===== config.mk =====
export PLATFORM = ihp-sg13g2
export DESIGN_NAME = imem_boot_loader
export DESIGN_NICKNAME = d
export VERILOG_FILES = /design/src/rtl/imem_boot_loader.sv
export SDC_FILE = /design/constraint.sdc
export NUM_CORES = 1
export LEC_CHECK = 0
export ABC_AREA = 1
export BUFFER_PORTS_ARGS = -buffer_cell sg13g2_buf_2
export CAP_MARGIN = 20
export CORE_UTILIZATION = 55
export CTS_CLUSTER_DIAMETER = 30
export DETAILED_ROUTE_END_ITERATION = 8
export PLACE_DENSITY_LB_ADDON = 0.05
export SYNTH_ARGS = -nofsm -noshare
export SYNTH_HDL_FRONTEND = slang
export SYNTH_SLANG_ARGS = --single-unit
export TNS_END_PERCENT = 20

===== constraint.sdc =====
create_clock -name clk -period 6.42 [get_ports clk]
set_input_delay 0.642 -clock clk [delete_from_list [all_inputs] [get_ports clk]]
set_output_delay 0.642 -clock clk [all_outputs]
set_load 0.05 [all_outputs]

===== src/rtl/imem_boot_loader.sv =====
// Boot loader: streams a length-prefixed little-endian word image into imem while holding the
// CPU in reset, then releases it. Define BOOT_CHECKSUM_EN to require a trailing XOR checksum byte.
module imem_boot_loader #(
  parameter int ADDR_WIDTH = 8,
  parameter int MAX_WORDS  = 256
) (
  input  logic                  clk,
  input  logic                  reset,
  input  logic                  rx_valid,
  input  logic [7:0]            rx_data,
  output logic                  rx_ready,
  output logic                  imem_we,
  output logic [ADDR_WIDTH-1:0] imem_addr,
  output logic [31:0]           imem_wdata,
  output logic                  cpu_reset,
  output logic                  boot_done,
  output logic                  boot_error,
  output logic [ADDR_WIDTH:0]   words_loaded
);

  localparam int CW = ADDR_WIDTH + 1;

  typedef enum logic [2:0] {
    S_LEN_LO,
    S_LEN_HI,
    S_DATA,
`ifdef BOOT_CHECKSUM_EN
    S_CHK,
`endif
    S_RELEASE,
    S_DONE,
    S_ERROR
  } state_t;

  state_t                  state_q, state_d;
  logic [7:0]              len_lo_q, len_lo_d;
  logic [CW-1:0]           n_q, n_d;
  logic [1:0]              byte_cnt_q, byte_cnt_d;
  logic [23:0]             asm_q, asm_d;
  logic                    imem_we_q, imem_we_d;
  logic [ADDR_WIDTH-1:0]   imem_addr_q, imem_addr_d;
  logic [31:0]             imem_wdata_q, imem_wdata_d;
  logic [CW-1:0]           words_q, words_d;
`ifdef BOOT_CHECKSUM_EN
  logic [7:0]              chk_q, chk_d;
`endif

  logic                    xfer;
  logic [15:0]             len_full;
  state_t                  after_data;

`ifdef BOOT_CHECKSUM_EN
  assign after_data = S_CHK;
`else
  assign after_data = S_RELEASE;
`endif

  // Ready is purely state-based, but forced low while reset is held.
  always_comb begin
    rx_ready = 1'b0;
    case (state_q)
      S_LEN_LO, S_LEN_HI, S_DATA: rx_ready = ~reset;
`ifdef BOOT_CHECKSUM_EN
      S_CHK:                      rx_ready = ~reset;
`endif
      default:                    rx_ready = 1'b0;
    endcase
  end

  assign xfer     = rx_valid & rx_ready;
  assign len_full = {rx_data, len_lo_q};

  always_comb begin
    state_d      = state_q;
    len_lo_d     = len_lo_q;
    n_d          = n_q;
    byte_cnt_d   = byte_cnt_q;
    asm_d        = asm_q;
    imem_we_d    = 1'b0;
    imem_addr_d  = imem_addr_q;
    imem_wdata_d = imem_wdata_q;
    words_d      = words_q;
`ifdef BOOT_CHECKSUM_EN
    chk_d        = chk_q;
`endif
    case (state_q)
      S_LEN_LO: begin
        if (xfer) begin
          len_lo_d = rx_data;
          state_d  = S_LEN_HI;
        end
      end
      S_LEN_HI: begin
        if (xfer) begin
          if (len_full > 16'(MAX_WORDS)) begin
            state_d = S_ERROR;
          end else begin
            n_d     = CW'(len_full);
            state_d = (len_full == 16'd0) ? after_data : S_DATA;
          end
        end
      end
      S_DATA: begin
        if (xfer) begin
          // Shift right so that after three bytes byte 0 sits in [7:0].
          asm_d      = {rx_data, asm_q[23:8]};
          byte_cnt_d = byte_cnt_q + 2'd1;
`ifdef BOOT_CHECKSUM_EN
          chk_d      = chk_q ^ rx_data;
`endif
          if (byte_cnt_q == 2'd3) begin
            imem_we_d    = 1'b1;
            imem_addr_d  = words_q[ADDR_WIDTH-1:0];
            imem_wdata_d = {rx_data, asm_q};
            words_d      = words_q + CW'(1);
            if (words_q + CW'(1) == n_q) state_d = after_data;
          end
        end
      end
`ifdef BOOT_CHECKSUM_EN
      S_CHK: begin
        if (xfer) state_d = (rx_data == chk_q) ? S_RELEASE : S_ERROR;
      end
`endif
      // One cycle so the final imem write completes before the CPU leaves reset.
      S_RELEASE: state_d = S_DONE;
      default:   state_d = state_q;
    endcase
  end

  always_ff @(posedge clk or posedge reset) begin
    if (reset) begin
      state_q      <= S_LEN_LO;
      len_lo_q     <= '0;
      n_q          <= '0;
      byte_cnt_q   <= '0;
      asm_q        <= '0;
      imem_we_q    <= 1'b0;
      imem_addr_q  <= '0;
      imem_wdata_q <= '0;
      words_q      <= '0;
`ifdef BOOT_CHECKSUM_EN
      chk_q        <= '0;
`endif
    end else begin
      state_q      <= state_d;
      len_lo_q     <= len_lo_d;
      n_q          <= n_d;
      byte_cnt_q   <= byte_cnt_d;
      asm_q        <= asm_d;
      imem_we_q    <= imem_we_d;
      imem_addr_q  <= imem_addr_d;
      imem_wdata_q <= imem_wdata_d;
      words_q      <= words_d;
`ifdef BOOT_CHECKSUM_EN
      chk_q        <= chk_d;
`endif
    end
  end

  assign imem_we      = imem_we_q;
  assign imem_addr    = imem_addr_q;
  assign imem_wdata   = imem_wdata_q;
  assign words_loaded = words_q;
  assign cpu_reset    = (state_q != S_DONE);
  assign boot_done    = (state_q == S_DONE);
  assign boot_error   = (state_q == S_ERROR);

endmodule


== Word level (Yosys, flattened, before mapping) ==
Index checks and enable logic that the tools add are counted.

* Order comparisons: 1
* Muxes and demuxes: 12
* Bitwise operators: 3
* Reductions and logical operators: 9
* Equal/unequal tests: 13
* Add/sub/neg operators: 2

{| class="wikitable"
|+ Operators with widths
! operator !! count
|-
| two-way mux 3 bit || 6
|-
| greater-than comparator 16 x 9 -> 1 bit (second input constant) || 1
|-
| logical NOT 16 bit || 1
|-
| one-hot mux 3 bit (4 select lines) || 1
|-
| inequality test 2 bit (second input constant) || 5
|-
| adder 9 x 1 -> 9 bit (second input constant) || 1
|-
| equality test 9 bit || 1
|-
| equality test 3 x 2 -> 1 bit (second input constant) || 2
|-
| equality test 3 bit (second input constant) || 2
|-
| AND reduction 3 bit || 2
|-
| AND reduction 6 bit || 1
|-
| two-way mux 1 bit || 5
|-
| AND reduction 2 bit || 2
|-
| nonzero test 4 bit || 1
|-
| equality test 3 x 1 -> 1 bit (second input constant) || 1
|-
| logical NOT 3 bit || 1
|-
| inequality test 3 bit (second input constant) || 1
|-
| OR reduction 3 bit || 1
|-
| adder 2 x 1 -> 2 bit (second input constant) || 1
|-
| equality test 2 bit (second input constant) || 1
|-
| NOT 1 bit || 2
|-
| AND 1 bit || 1
|}

* Flip-flop bits (word level): 96
* Logic and storage cells: 49
* Output and inout bits: 54
* Bits of input ports: 11

== Longest topological paths before layout ==
Gate-level depths: netlist of the first run.

* Depth in word-level cells: 6
* Mapped depth: 16
* Mapped depth without buffers: 16

== Least setup slack after synthesis of the first run ==
Ideal clock, no wire load.

* Path type: reg2out
* Start: register state_q[2]
* End: output cpu_reset
* Data arrival time: 1.176 ns
* Path buffers: 0
* Stages on the path, launching flop included: 4
* Path slack: 4.602 ns
* Path through: dfrbpq_1 > inv_1 > nor3_1 > inv_1

* Longest elaborated chain between the ends: 1

{| class="wikitable"
|+ RTL lines
! what !! RTL line !! text
|-
| start, declared || 35 || <nowiki>state_t state_q, state_d;</nowiki>
|-
| start signal, assigned || 146 || <nowiki>state_q <= state_d;</nowiki>
|-
| inequality test 3 bit || 165 || <nowiki>assign cpu_reset = (state_q != S_DONE);</nowiki>
|-
| end, declared || 15 || <nowiki>output logic cpu_reset,</nowiki>
|}

Every way passes these cells.

== Worst setup path in the final report of the first run ==
* Start: input reset
* End: register imem_wdata_q[11] (netlist: imem_wdata[11])

* Longest elaborated chain between the ends: 4

{| class="wikitable"
|+ RTL lines
! what !! RTL line !! text
|-
| start, declared || 8 || <nowiki>input logic reset,</nowiki>
|-
| NOT 1 bit || 62 || <nowiki>S_LEN_LO, S_LEN_HI, S_DATA: rx_ready = ~reset;</nowiki>
|-
| two-way mux 1 bit || 61 || <nowiki>case (state_q)</nowiki>
|-
| AND 1 bit || 70 || <nowiki>assign xfer = rx_valid & rx_ready;</nowiki>
|-
| AND reduction 3 bit (no source line) || -- ||
|-
| end signal, assigned || 153 || <nowiki>imem_wdata_q <= imem_wdata_d;</nowiki>
|-
| end, declared || 42 || <nowiki>logic [31:0] imem_wdata_q, imem_wdata_d;</nowiki>
|}

Every way passes these cells.
A chain may end at the register's enable or synchronous reset.

==> reports/metrics.cfg, run 1 <==
[layout]
syn2layout_area_growth_pct=14.8
final_util_pct=65.2
drive_gt1_share_pct=17.3
finalNetCount=546
layout_common_cells=dfrbpq_1, nand2_1, buf_2
layoutNonFillerInstCount=533
final_common_cell=dfrbpq_1
num_antenna_cells=0

[drt]
wl_metal4_um=106
dr.pass1.iters=4
drt_iter0_markers=163
ant_nets=0
drc=0
wl_per_cell_um=22.7
num_vias=3044
wirelength_metal2_um=6490
routed_wl_um=12100
wl_metal3_um=5510
via_per_inst=5.71

[place]
place_hpwl_um=9350
place_ws_ns=4.22
portBuffers=64
placedCellCount=516
place_congestion=0.519

[timing]
slew_violations=0
clock.fmax_ghz=0.535
worstMarginPinSlew_ns=0.241
finalSetupViolCount=0
rsz0062_at_grt=false
drv_fanout=1
fin_crit_ns=1.87
fin_crit_sh_pct=29.1
tns_ns=0
slew_headroom_pct=90.4
whs_ns=0.284
hold_viol=0
finClkSkew_ns=0.00486
setup_ws_ns=4.55

[worst_setup_path]
arrival_ns=2.08
reg2reg_depth=12
crit_fanout=7
r2r_slack_ns=4.68
critPathLaunchType=primary input
crit_path_end=imem_wdata[11]$_DFFE_PP0P_
end_kind=flip-flop
cp-startpoint=reset
rr_startpoint=state_q[1]$_DFFE_PP0P_
required_ns=6.63
worstSetupPathType=primary input to flip-flop
r2r-end=imem_wdata[11]$_DFFE_PP0P_

[power]
power.leakage_nw=329
switching_share_pct=13.1
power_frac_comb_pct=1.2
power_frac_seq_pct=70.0
intPower_mw=0.987
power_density_nw_per_um2=132
switchingPower_mw=0.149
p_clk_share_pct=28.7
vdd_ir_drop_max_mv=1.25

[die]
taps=0
io_pins=65
die-width_um=152
fp.dieH_um=152
rows=30
core_um2=13200
start_util_pct=56.7
die-area_um2=23000

[grt]
grt_antenna_before_repair=0
grt_usage_pct=7.43
grt-ovfl-total=0
grt_pass1_wl_um=19800
grt_pass1_vias=3238
grt_start_max_net_pins=17

[cts]
cts_hold_buf=0
numCtsBuffers=17
h-tree-depth=4
cts.path.max_buffers=2
clkSinkCount=96
postCtsSetupRepairBufs=0
postCtsResizedCells=0
clock_latency_ns=0.33
cts_tree=done
root_buffer=buf_4
path_clk_slew_ns=0.03

[logic_synthesis]
netlist.area_leader.share_pct=62.9
yosysWarnings=1
synthCells=432
ys_seq_area_share_pct=62.9
ys_ff_latch=96
netlist_top_cells_area=dfrbpq_1, nand2_1, o21ai_1
syn_nets=443
ys_types=24
synth_area_leader_cell=dfrbpq_1
avgSynthCellArea_um2=17.3
syn-cell-area_um2=7480

[run_status]
failed_checks=fanout limit
status=finished with violations

[hold_path]
hold_path_class=flip-flop to flip-flop

[job]
maxCapViolCount=0

[kinds of logic after synthesis]
family                 after synthesis  share of synthesized area (%)
multiplexers                        10                           2.43
AO/OA/AOI/OAI                       84                           10.2
XOR/XNOR                             4                          0.777
AND/OR/NAND/NOR                    173                           18.3
flip-flops                          96                           62.9
buffers and inverters               65                           5.36
[area by class of cell]
type | instances | area [µm²]
clock buffer | 17 | 392
fill | 674 | 4590
inverter | 47 | 259
multi-input combinational | 271 | 2370
sequential | 96 | 4700
timing repair buffer | 102 | 856
[critical path, stage by stage]
cell and delay (ns):
buf_2 0.06, nor2_1 0.07, nand3_1 0.15, inv_1 0.09, nand2_1 0.08, nor2_1 0.15
buf_1 0.16, buf_1 0.15, buf_1 0.17, buf_1 0.17, inv_1 0.10, nand2_1 0.05
o21ai_1 0.04
[metal layers]
layer | share of wire [%] | GRT usage, % | vias up
Metal5 | 0 | 0 | -
Metal3 | 45 | 12.2 | 24
Metal2 | 54 | 18.2 | 1340
Metal1 | - | - | 1680
Metal4 | 0.88 | 0 | 0
[state kept, by name (all words and copies together) (netlist names)]
| register | cells |
|---|---|
| asm_q | 24 |
| byte_cnt_q | 2 |
| imem_addr | 8 |
| imem_wdata | 32 |
| imem_we | 1 |
| len_lo_q | 8 |
| n_q | 9 |
| state_q | 3 |
| words_loaded | 9 |
[metrics by stage]
stage / instance area, µm² / total power [mW]
floorplan: 7480 / 0.814
global placement: 8190 / 0.818
detailed placement: 8190 / 0.819
CTS: 8580 / 1.14
global route: 8580 / 1.16
finish: 8580 / 1.14
[worst min-delay path by stage]
| stage | startpoint | endpoint | cells after the start |
|---|---|---|---|
| global route | asm_q[16]$_DFFE_PP0P_ | asm_q[16]$_DFFE_PP0P_ | 2 |
| floorplan | byte_cnt_q[1]$_DFFE_PP0P_ | byte_cnt_q[1]$_DFFE_PP0P_ | 2 |
| global placement | byte_cnt_q[1]$_DFFE_PP0P_ | byte_cnt_q[1]$_DFFE_PP0P_ | 2 |
| CTS | byte_cnt_q[1]$_DFFE_PP0P_ | byte_cnt_q[1]$_DFFE_PP0P_ | 2 |
| detailed placement | byte_cnt_q[1]$_DFFE_PP0P_ | byte_cnt_q[1]$_DFFE_PP0P_ | 2 |
| finish | byte_cnt_q[1]$_DFFE_PP0P_ | byte_cnt_q[1]$_DFFE_PP0P_ | 2 |
[synth_stat cells, drive strengths merged]
cell type   n
dfrbpq     96
nand2      89
nor2       53
inv        47
o21ai      42
a21oi      41
buf        18
nand3      16
mux2       10
nor3        4
nand4       3
nor4        3
nand3b      2
nor2b       2
xnor2       2
xor2        2
a21o        1
nand2b      1
[power groups by stage]
stage	Combinational [mW]	Clock [mW]	Sequential, mW
2_1_floorplan	0.00702	0	0.807
3_3_place_gp	0.0140	0	0.804
3_5_place_dp	0.0142	0	0.804
4_1_cts	0.0143	0.332	0.796
5_1_grt	0.0157	0.354	0.795
6_report	0.0140	0.326	0.796
(Power assumes the default switching activity.)
==> run 2: changes to the inputs <==
--- a/config.mk
+++ b/config.mk
@@ -5,7 +5,7 @@
 export SDC_FILE = /design/constraint.sdc
 export NUM_CORES = 1
 export LEC_CHECK = 0
-export ABC_AREA = 1
+export ABC_AREA = 0
 export BUFFER_PORTS_ARGS = -buffer_cell sg13g2_buf_2
 export CAP_MARGIN = 20
 export CORE_UTILIZATION = 55
==> constraint.sdc (replaced) <==
create_clock -name clk -period 1.96 [get_ports clk]
set_input_delay 0.196 -clock clk [delete_from_list [all_inputs] [get_ports clk]]
set_output_delay 0.196 -clock clk [all_outputs]
set_load 0.05 [all_outputs]
==> run 2 against run 1 <==
Compared with the run above:
- sequential share of layout area increased by 0.21 points
- via count decreased by 19%
- critical path depth decreased by 8
- critical endpoint is now imem_wdata[2]$_DFFE_PP0P_
- largest cell class unchanged
- wire length decreased by 7.3%
- the run still ends with fanout limit unresolved
- total power increased to 3.3 times the previous value
==> reports/metrics.cfg, run 2 <==
[logic_synthesis]
avgSynthCellArea_um2=25.3  ; +46%
yosysWarnings=1  ; unchanged
syn_nets=312  ; -30%
synthCells=301  ; -30%
syn-cell-area_um2=7630  ; +2.0%
ys_types=33  ; +38%
ys_ff_latch=96  ; unchanged
synth_most_common_cell=dfrbpq_1
ys_seq_area_share_pct=61.7  ; -1.2 points
synth_area_leader_cell=dfrbpq_1
ys_top_cells_by_count=dfrbpq_1, mux2_1, nand2_1
netlist.area_leader.share_pct=61.7  ; -1.2 points
netlist_top_cells_area=dfrbpq_1, mux2_1, buf_8
synth_ff_type=dfrbpq_1

[drt]
num_vias=2458  ; -19%
routed_wl_um=11200  ; -7.3%
drc=0  ; unchanged
dr.pass1.iters=4  ; unchanged
wl_metal4_um=79  ; -25%
wl_per_cell_um=27.9  ; +23%
ant_nets=0  ; unchanged
via_per_inst=6.11  ; +7.1%
drt_iter0_markers=73  ; -55%
wl_metal3_um=5190  ; -5.8%
wirelength_metal2_um=5950  ; -8.2%

[timing]
rsz0062_at_grt=false
tns_ns=0  ; unchanged
slew_headroom_pct=82.4  ; -8.0 points
fin_crit_ns=1.51
fin_crit_sh_pct=76.8
finClkSkew_ns=0.00500  ; +0.000139 ns
finalSetupViolCount=0  ; unchanged
clock.fmax_ghz=0.664
worstMarginPinSlew_ns=0.441  ; +0.199 ns
slew_violations=0  ; unchanged
hold_viol=0  ; unchanged
drv_fanout=1  ; unchanged

[grt]
grt_antenna_before_repair=0  ; unchanged
grt_pass1_wl_um=18100  ; -8.9%
grt_start_max_net_pins=17  ; unchanged
grt_usage_pct=6.82  ; -0.61 points
grt-ovfl-total=0  ; unchanged
grt_pass1_vias=2759  ; -15%

[die]
core_um2=13300  ; +0.83%
io_pins=65  ; unchanged
fp.dieH_um=153  ; +0.77%
start_util_pct=57.4  ; +0.67 points
taps=0  ; unchanged
rows=30  ; unchanged
die-width_um=153  ; +0.77%
die-area_um2=23300  ; +1.5%

[layout]
fillCellCount=622  ; -7.7%
drive_gt1_share_pct=23.1  ; +5.9 points
layout_common_cells=dfrbpq_1, mux2_1, buf_2
finalNetCount=415  ; -24%
final_util_pct=64.4  ; -0.78 points
final_common_cell=dfrbpq_1
syn2layout_area_growth_pct=12.1
num_antenna_cells=0  ; unchanged
largest_reg_flops=32  ; unchanged

[worst_setup_path]
arrival_ns=1.72  ; -0.36 ns
crit_path_top_delay_cell=nor4_2
critPathLaunchType=flip-flop
worstSetupPathType=flip-flop to flip-flop
cp_cell_sequence=nand2b_1 -> nor4_2 -> buf_2 -> buf_1 -> mux2_1
cpPeakStageDelay_ns=0.31  ; +0.14 ns
end_kind=flip-flop
required_ns=2.17  ; -4.46 ns
crit_fanout=8  ; +1

[cts]
clkSinkCount=96  ; unchanged
h-tree-depth=4  ; unchanged
cts_hold_buf=0  ; unchanged
path_clk_slew_ns=0.04  ; about the same
cts.path.max_buffers=2  ; unchanged
root_buffer=buf_4
postCtsResizedCells=0  ; unchanged
clock_latency_ns=0.33  ; about the same
postCtsSetupRepairBufs=0  ; unchanged
cts_tree=done
numCtsBuffers=17  ; unchanged

[hold_path]
hold_path_class=primary input to flip-flop

[place]
place_hpwl_um=8540  ; -8.7%
place_congestion=0.503  ; -3.1%
portBuffers=64  ; unchanged

[job]
maxCapViolCount=0  ; unchanged

[power]
power.leakage_nw=348  ; +5.6%
vdd_ir_drop_max_mv=4.87  ; +290%
power_density_nw_per_um2=443  ; +230%

[run_status]
status=finished with violations
failed_checks=fanout limit

## run 2: kinds of logic (layout without fill, tap and decap cells)
kind of cell | Yosys count | in the layout | share of synthesized area [%]
mux | 79 | 79 | 18.8
buf+inv | 24 | 125 | 4.69
compound gates | 18 | 18 | 2.38
simple gates | 65 | 65 | 8.85
xor+xnor | 19 | 19 | 3.62
flops | 96 | 96 | 61.7
## run 2: where the power goes
group          internal, mW  switching [mW]
Sequential             2.64         0.00339
Clock                 0.614           0.455
Combinational        0.0215          0.0563
## run 2: area by class of cell
type / instances / area, µm² / area share [%]
multi-input combinational: 181 / 2570 / 30.0
inverter: 10 / 56.2 / 0.658
timing repair buffer: 98 / 833 / 9.74
sequential: 96 / 4700 / 55.0
clock buffer: 17 / 392 / 4.58
## run 2: metrics by stage
step,cell area (µm²),hold WS [ns],setup WS [ns],std cells,power (mW)
3_5_place_dp,8160,0.276,0.419,385,2.75
6_report,8550,0.0901,0.454,402,3.79
3_3_place_gp,8160,0.273,0.452,385,2.75
2_1_floorplan,7630,0.260,0.338,301,2.72
5_1_grt,8550,0.0731,0.299,402,3.88
4_1_cts,8550,0.0776,0.440,402,3.81
## run 2: layer usage
metal	global-route usage [%]	vias to the layer above	share of wire (%)
Metal1	-	1339	-
Metal2	16.5	1111	53
Metal3	11.3	8	46
Metal4	0	0	0.70
Metal5	0	-	0
## run 2: final timing paths
path / cells past startpoint / to / start / slack, ns
min in group asynchronous: 2 / imem_wdata[21]$_DFFE_PP0P_ / reset / 0.15
max: 5 / imem_wdata[2]$_DFFE_PP0P_ / state_q[1]$_DFFE_PP0P_ / 0.45
max in group asynchronous: 4 / imem_wdata[2]$_DFFE_PP0P_ / reset / 1.28
min reg2reg: 1 / byte_cnt_q[1]$_DFFE_PP0P_ / byte_cnt_q[1]$_DFFE_PP0P_ / 0.28
min: 2 / len_lo_q[5]$_DFFE_PP0P_ / rx_data[5] / 0.09
max reg2reg: 5 / imem_wdata[2]$_DFFE_PP0P_ / state_q[1]$_DFFE_PP0P_ / 0.45
## run 2: worst max-delay path: cells and delay by family, from the launching register on
family / cells / cell delay (ns)
DFF: 1 / 0.26
and+or+nand+nor: 2 / 0.43
muxes: 1 / 0.21
buffers and inverters: 2 / 0.48
==> run 3: changes to the inputs <==
--- a/config.mk
+++ b/config.mk
@@ -8,7 +8,7 @@
 export ABC_AREA = 0
 export BUFFER_PORTS_ARGS = -buffer_cell sg13g2_buf_2
 export CAP_MARGIN = 20
-export CORE_UTILIZATION = 55
+export CORE_UTILIZATION = 51
 export CTS_CLUSTER_DIAMETER = 30
 export DETAILED_ROUTE_END_ITERATION = 8
 export PLACE_DENSITY_LB_ADDON = 0.05
==> constraint.sdc (replaced) <==
create_clock -name clk -period 1.33 [get_ports clk]
set_input_delay 0.133 -clock clk [delete_from_list [all_inputs] [get_ports clk]]
set_output_delay 0.133 -clock clk [all_outputs]
set_load 0.05 [all_outputs]
==> run 3 against run 2 <==
Compared with the run above:
- largest cell class unchanged
- utilization is 3.4 points lower
- sequential cell count is the same
- total power grew 47%
- sequential share of layout area fell by 0.97 points
- critical path depth stayed put
- clock-buffer cell count did not move
- combinational power increased by 51%
- non-clock buffer count rose by 14
- setup slack got worse by 0.35 ns
- clock skew shrank 0.0020 ns
- the run still ends with fanout limit unresolved
- die area is 6.0% higher
- fmax is 23% higher
==> reports/metrics.cfg, run 3 (synthesized netlist as in run 2, its figures left out) <==
[run_status]
status=finished with violations
failed_checks=fanout limit

[die]
rows=31  ; +3.3%
io_pins=65  ; unchanged
fp.dieH_um=157  ; +3.0%
die-area_um2=24700  ; +6.0%
core_um2=14300  ; +7.6%
taps=0  ; unchanged
die-width_um=157  ; +3.0%
start_util_pct=53.4  ; -4.0 points

[worst_setup_path]
end_kind=flip-flop
cpPeakStageDelay_ns=0.21  ; -0.10 ns
crit_buf_inv=1  ; -1
cp_cell_sequence=nor4_2 -> a21oi_1 -> nor4_2 -> buf_1 -> mux2_1
crit_path_frequent_cell=nor4_2
crit_fanout=8  ; unchanged
arrival_ns=1.44  ; -0.28 ns
crit_path_top_delay_cell=dfrbpq_1
critPathLaunchType=flip-flop
required_ns=1.55  ; -0.62 ns
worstSetupPathType=flip-flop to flip-flop
cpLargestDelayFamily=simple AND/OR/NAND/NOR gates

[drt]
wl_per_cell_um=27.9  ; -0.16%
via_per_inst=6.14  ; +0.49%
drc=0  ; unchanged
wirelength_metal2_um=6020  ; +1.1%
wl_metal3_um=5430  ; +4.6%
drt_iter0_markers=92  ; +26%
routed_wl_um=11600  ; +3.3%
ant_nets=0  ; unchanged
wl_metal4_um=146  ; +85%
dr.pass1.iters=4  ; unchanged
num_vias=2556  ; +4.0%

[layout]
multi_input_area_um2=2570  ; +0.14%
drive_gt1_share_pct=24.8  ; +1.6 points
final_common_cell=dfrbpq_1
syn2layout_area_growth_pct=14.2
largest_reg_flops=32  ; unchanged
num_antenna_cells=0  ; unchanged
layout_common_cells=dfrbpq_1, mux2_1, buf_2
fillCellCount=695  ; +12%
regArea_um2=4700  ; about the same
finalNetCount=429  ; +3.4%

[power]
intPower_mw=4.83  ; +47%
vdd_ir_drop_max_mv=8.75  ; +80%
p_clk_share_pct=28.2  ; about the same
power_frac_comb_pct=2.1  ; about the same
power_frac_seq_pct=69.7  ; about the same
switchingPower_mw=0.756  ; +47%
power_mw=5.59  ; +47%
switching_share_pct=13.5  ; -0.032 points
power_density_nw_per_um2=642  ; +45%
power.leakage_nw=404  ; +16%

[grt]
grt_pass1_vias=2849  ; +3.3%
grt_usage_pct=6.67  ; -0.14 points
grt_start_max_net_pins=17  ; unchanged
grt_antenna_before_repair=0  ; unchanged
grt-ovfl-total=0  ; unchanged
grt_pass1_wl_um=18500  ; +2.3%

[cts]
clock_latency_ns=0.33  ; about the same
cts.path.max_buffers=2  ; unchanged
numCtsBuffers=17  ; unchanged
cts_tree=done
path_clk_slew_ns=0.03  ; about the same
h-tree-depth=4  ; unchanged
clkSinkCount=96  ; unchanged
root_buffer=buf_4

[job]
maxCapViolCount=0  ; unchanged

[place]
place_hpwl_um=8830  ; +3.4%
portBuffers=64  ; unchanged
place_congestion=0.488  ; -2.9%

[timing]
fin_crit_ns=1.23  ; -0.280 ns
finalSetupViolCount=0  ; unchanged
slew_headroom_pct=90.6  ; +8.1 points
whs_ns=0.0278  ; -0.0624 ns
worstMarginPinSlew_ns=0.237  ; -0.204 ns
clock.fmax_ghz=0.816  ; +23%
drv_fanout=1  ; unchanged
hold_viol=0  ; unchanged
tns_ns=0  ; unchanged
slew_violations=0  ; unchanged
fin_crit_sh_pct=92.2  ; +15 points
rsz0062_at_grt=false
finClkSkew_ns=0.00303  ; -0.00197 ns

[hold_path]
hold_path_class=primary input to flip-flop

[run 3: cell type report]
class                   instances  area share, %
repair buffers                112           11.3
multi-input cells             181           29.5
flip-flops and latches         96           54.0
clock buffers                  17           4.50
inverters                      10          0.688
[run 3: layer usage]
layer | part of all wire [%] | up-vias | global-route usage, %
Metal1 | - | 1366 | -
Metal2 | 52 | 1157 | 16.0
Metal3 | 47 | 33 | 11.1
Metal4 | 1.3 | 0 | 0.0918
Metal5 | 0 | - | 0
[run 3: final timing paths]
check | slack, ns | cells past startpoint | start | endpoint
max | 0.10 | 5 | len_lo_q[5]$_DFFE_PP0P_ | n_q[2]$_DFFE_PP0P_
min | 0.03 | 2 | rx_data[6] | len_lo_q[6]$_DFFE_PP0P_
max reg2reg | 0.10 | 5 | len_lo_q[5]$_DFFE_PP0P_ | n_q[2]$_DFFE_PP0P_
min reg2reg | 0.28 | 1 | byte_cnt_q[1]$_DFFE_PP0P_ | byte_cnt_q[1]$_DFFE_PP0P_
max in group asynchronous | 0.79 | 4 | reset | asm_q[5]$_DFFE_PP0P_
min in group asynchronous | 0.19 | 3 | reset | len_lo_q[5]$_DFFE_PP0P_
[run 3: power by group through the flow]
stage / combinational, mW / sequential [mW] / clock (mW)
CTS: 0.120 / 3.89 / 1.61
floorplan: 0.0489 / 3.96 / 0
global placement: 0.118 / 3.94 / 0
global route: 0.129 / 3.89 / 1.72
finish: 0.118 / 3.90 / 1.57
detailed placement: 0.120 / 3.94 / 0
[run 3: worst reg2reg max path, delay by kind of cell (launching register included)]
kind	cells	stage delay, ns
flip-flops	1	0.21
multiplexers	1	0.20
buffers and inverters	1	0.21
AO/OA/AOI/OAI	1	0.16
AND/OR/NAND/NOR	2	0.34
[run 3: repair_timing]
| item | in CTS | in global routing |
|---|---|---|
| gates resized for setup | 0 | 2 |
| setup buffers | 0 | 0 |
| hold buffers | 0 | 0 |
| endpoints found under the setup margin | 0 | 4 |
[run 3: through the flow]
stage	cells	util (%)	area, µm²	setup slack [ns]
final	416	60.9	8710	0.104
after global routing	416	60.9	8710	0.0246
after CTS	416	60.9	8700	0.101
after detailed placement	399	58.2	8310	0.0874
after global placement	399	58.2	8310	0.0927
after floorplan	301	-	7630	0.0383
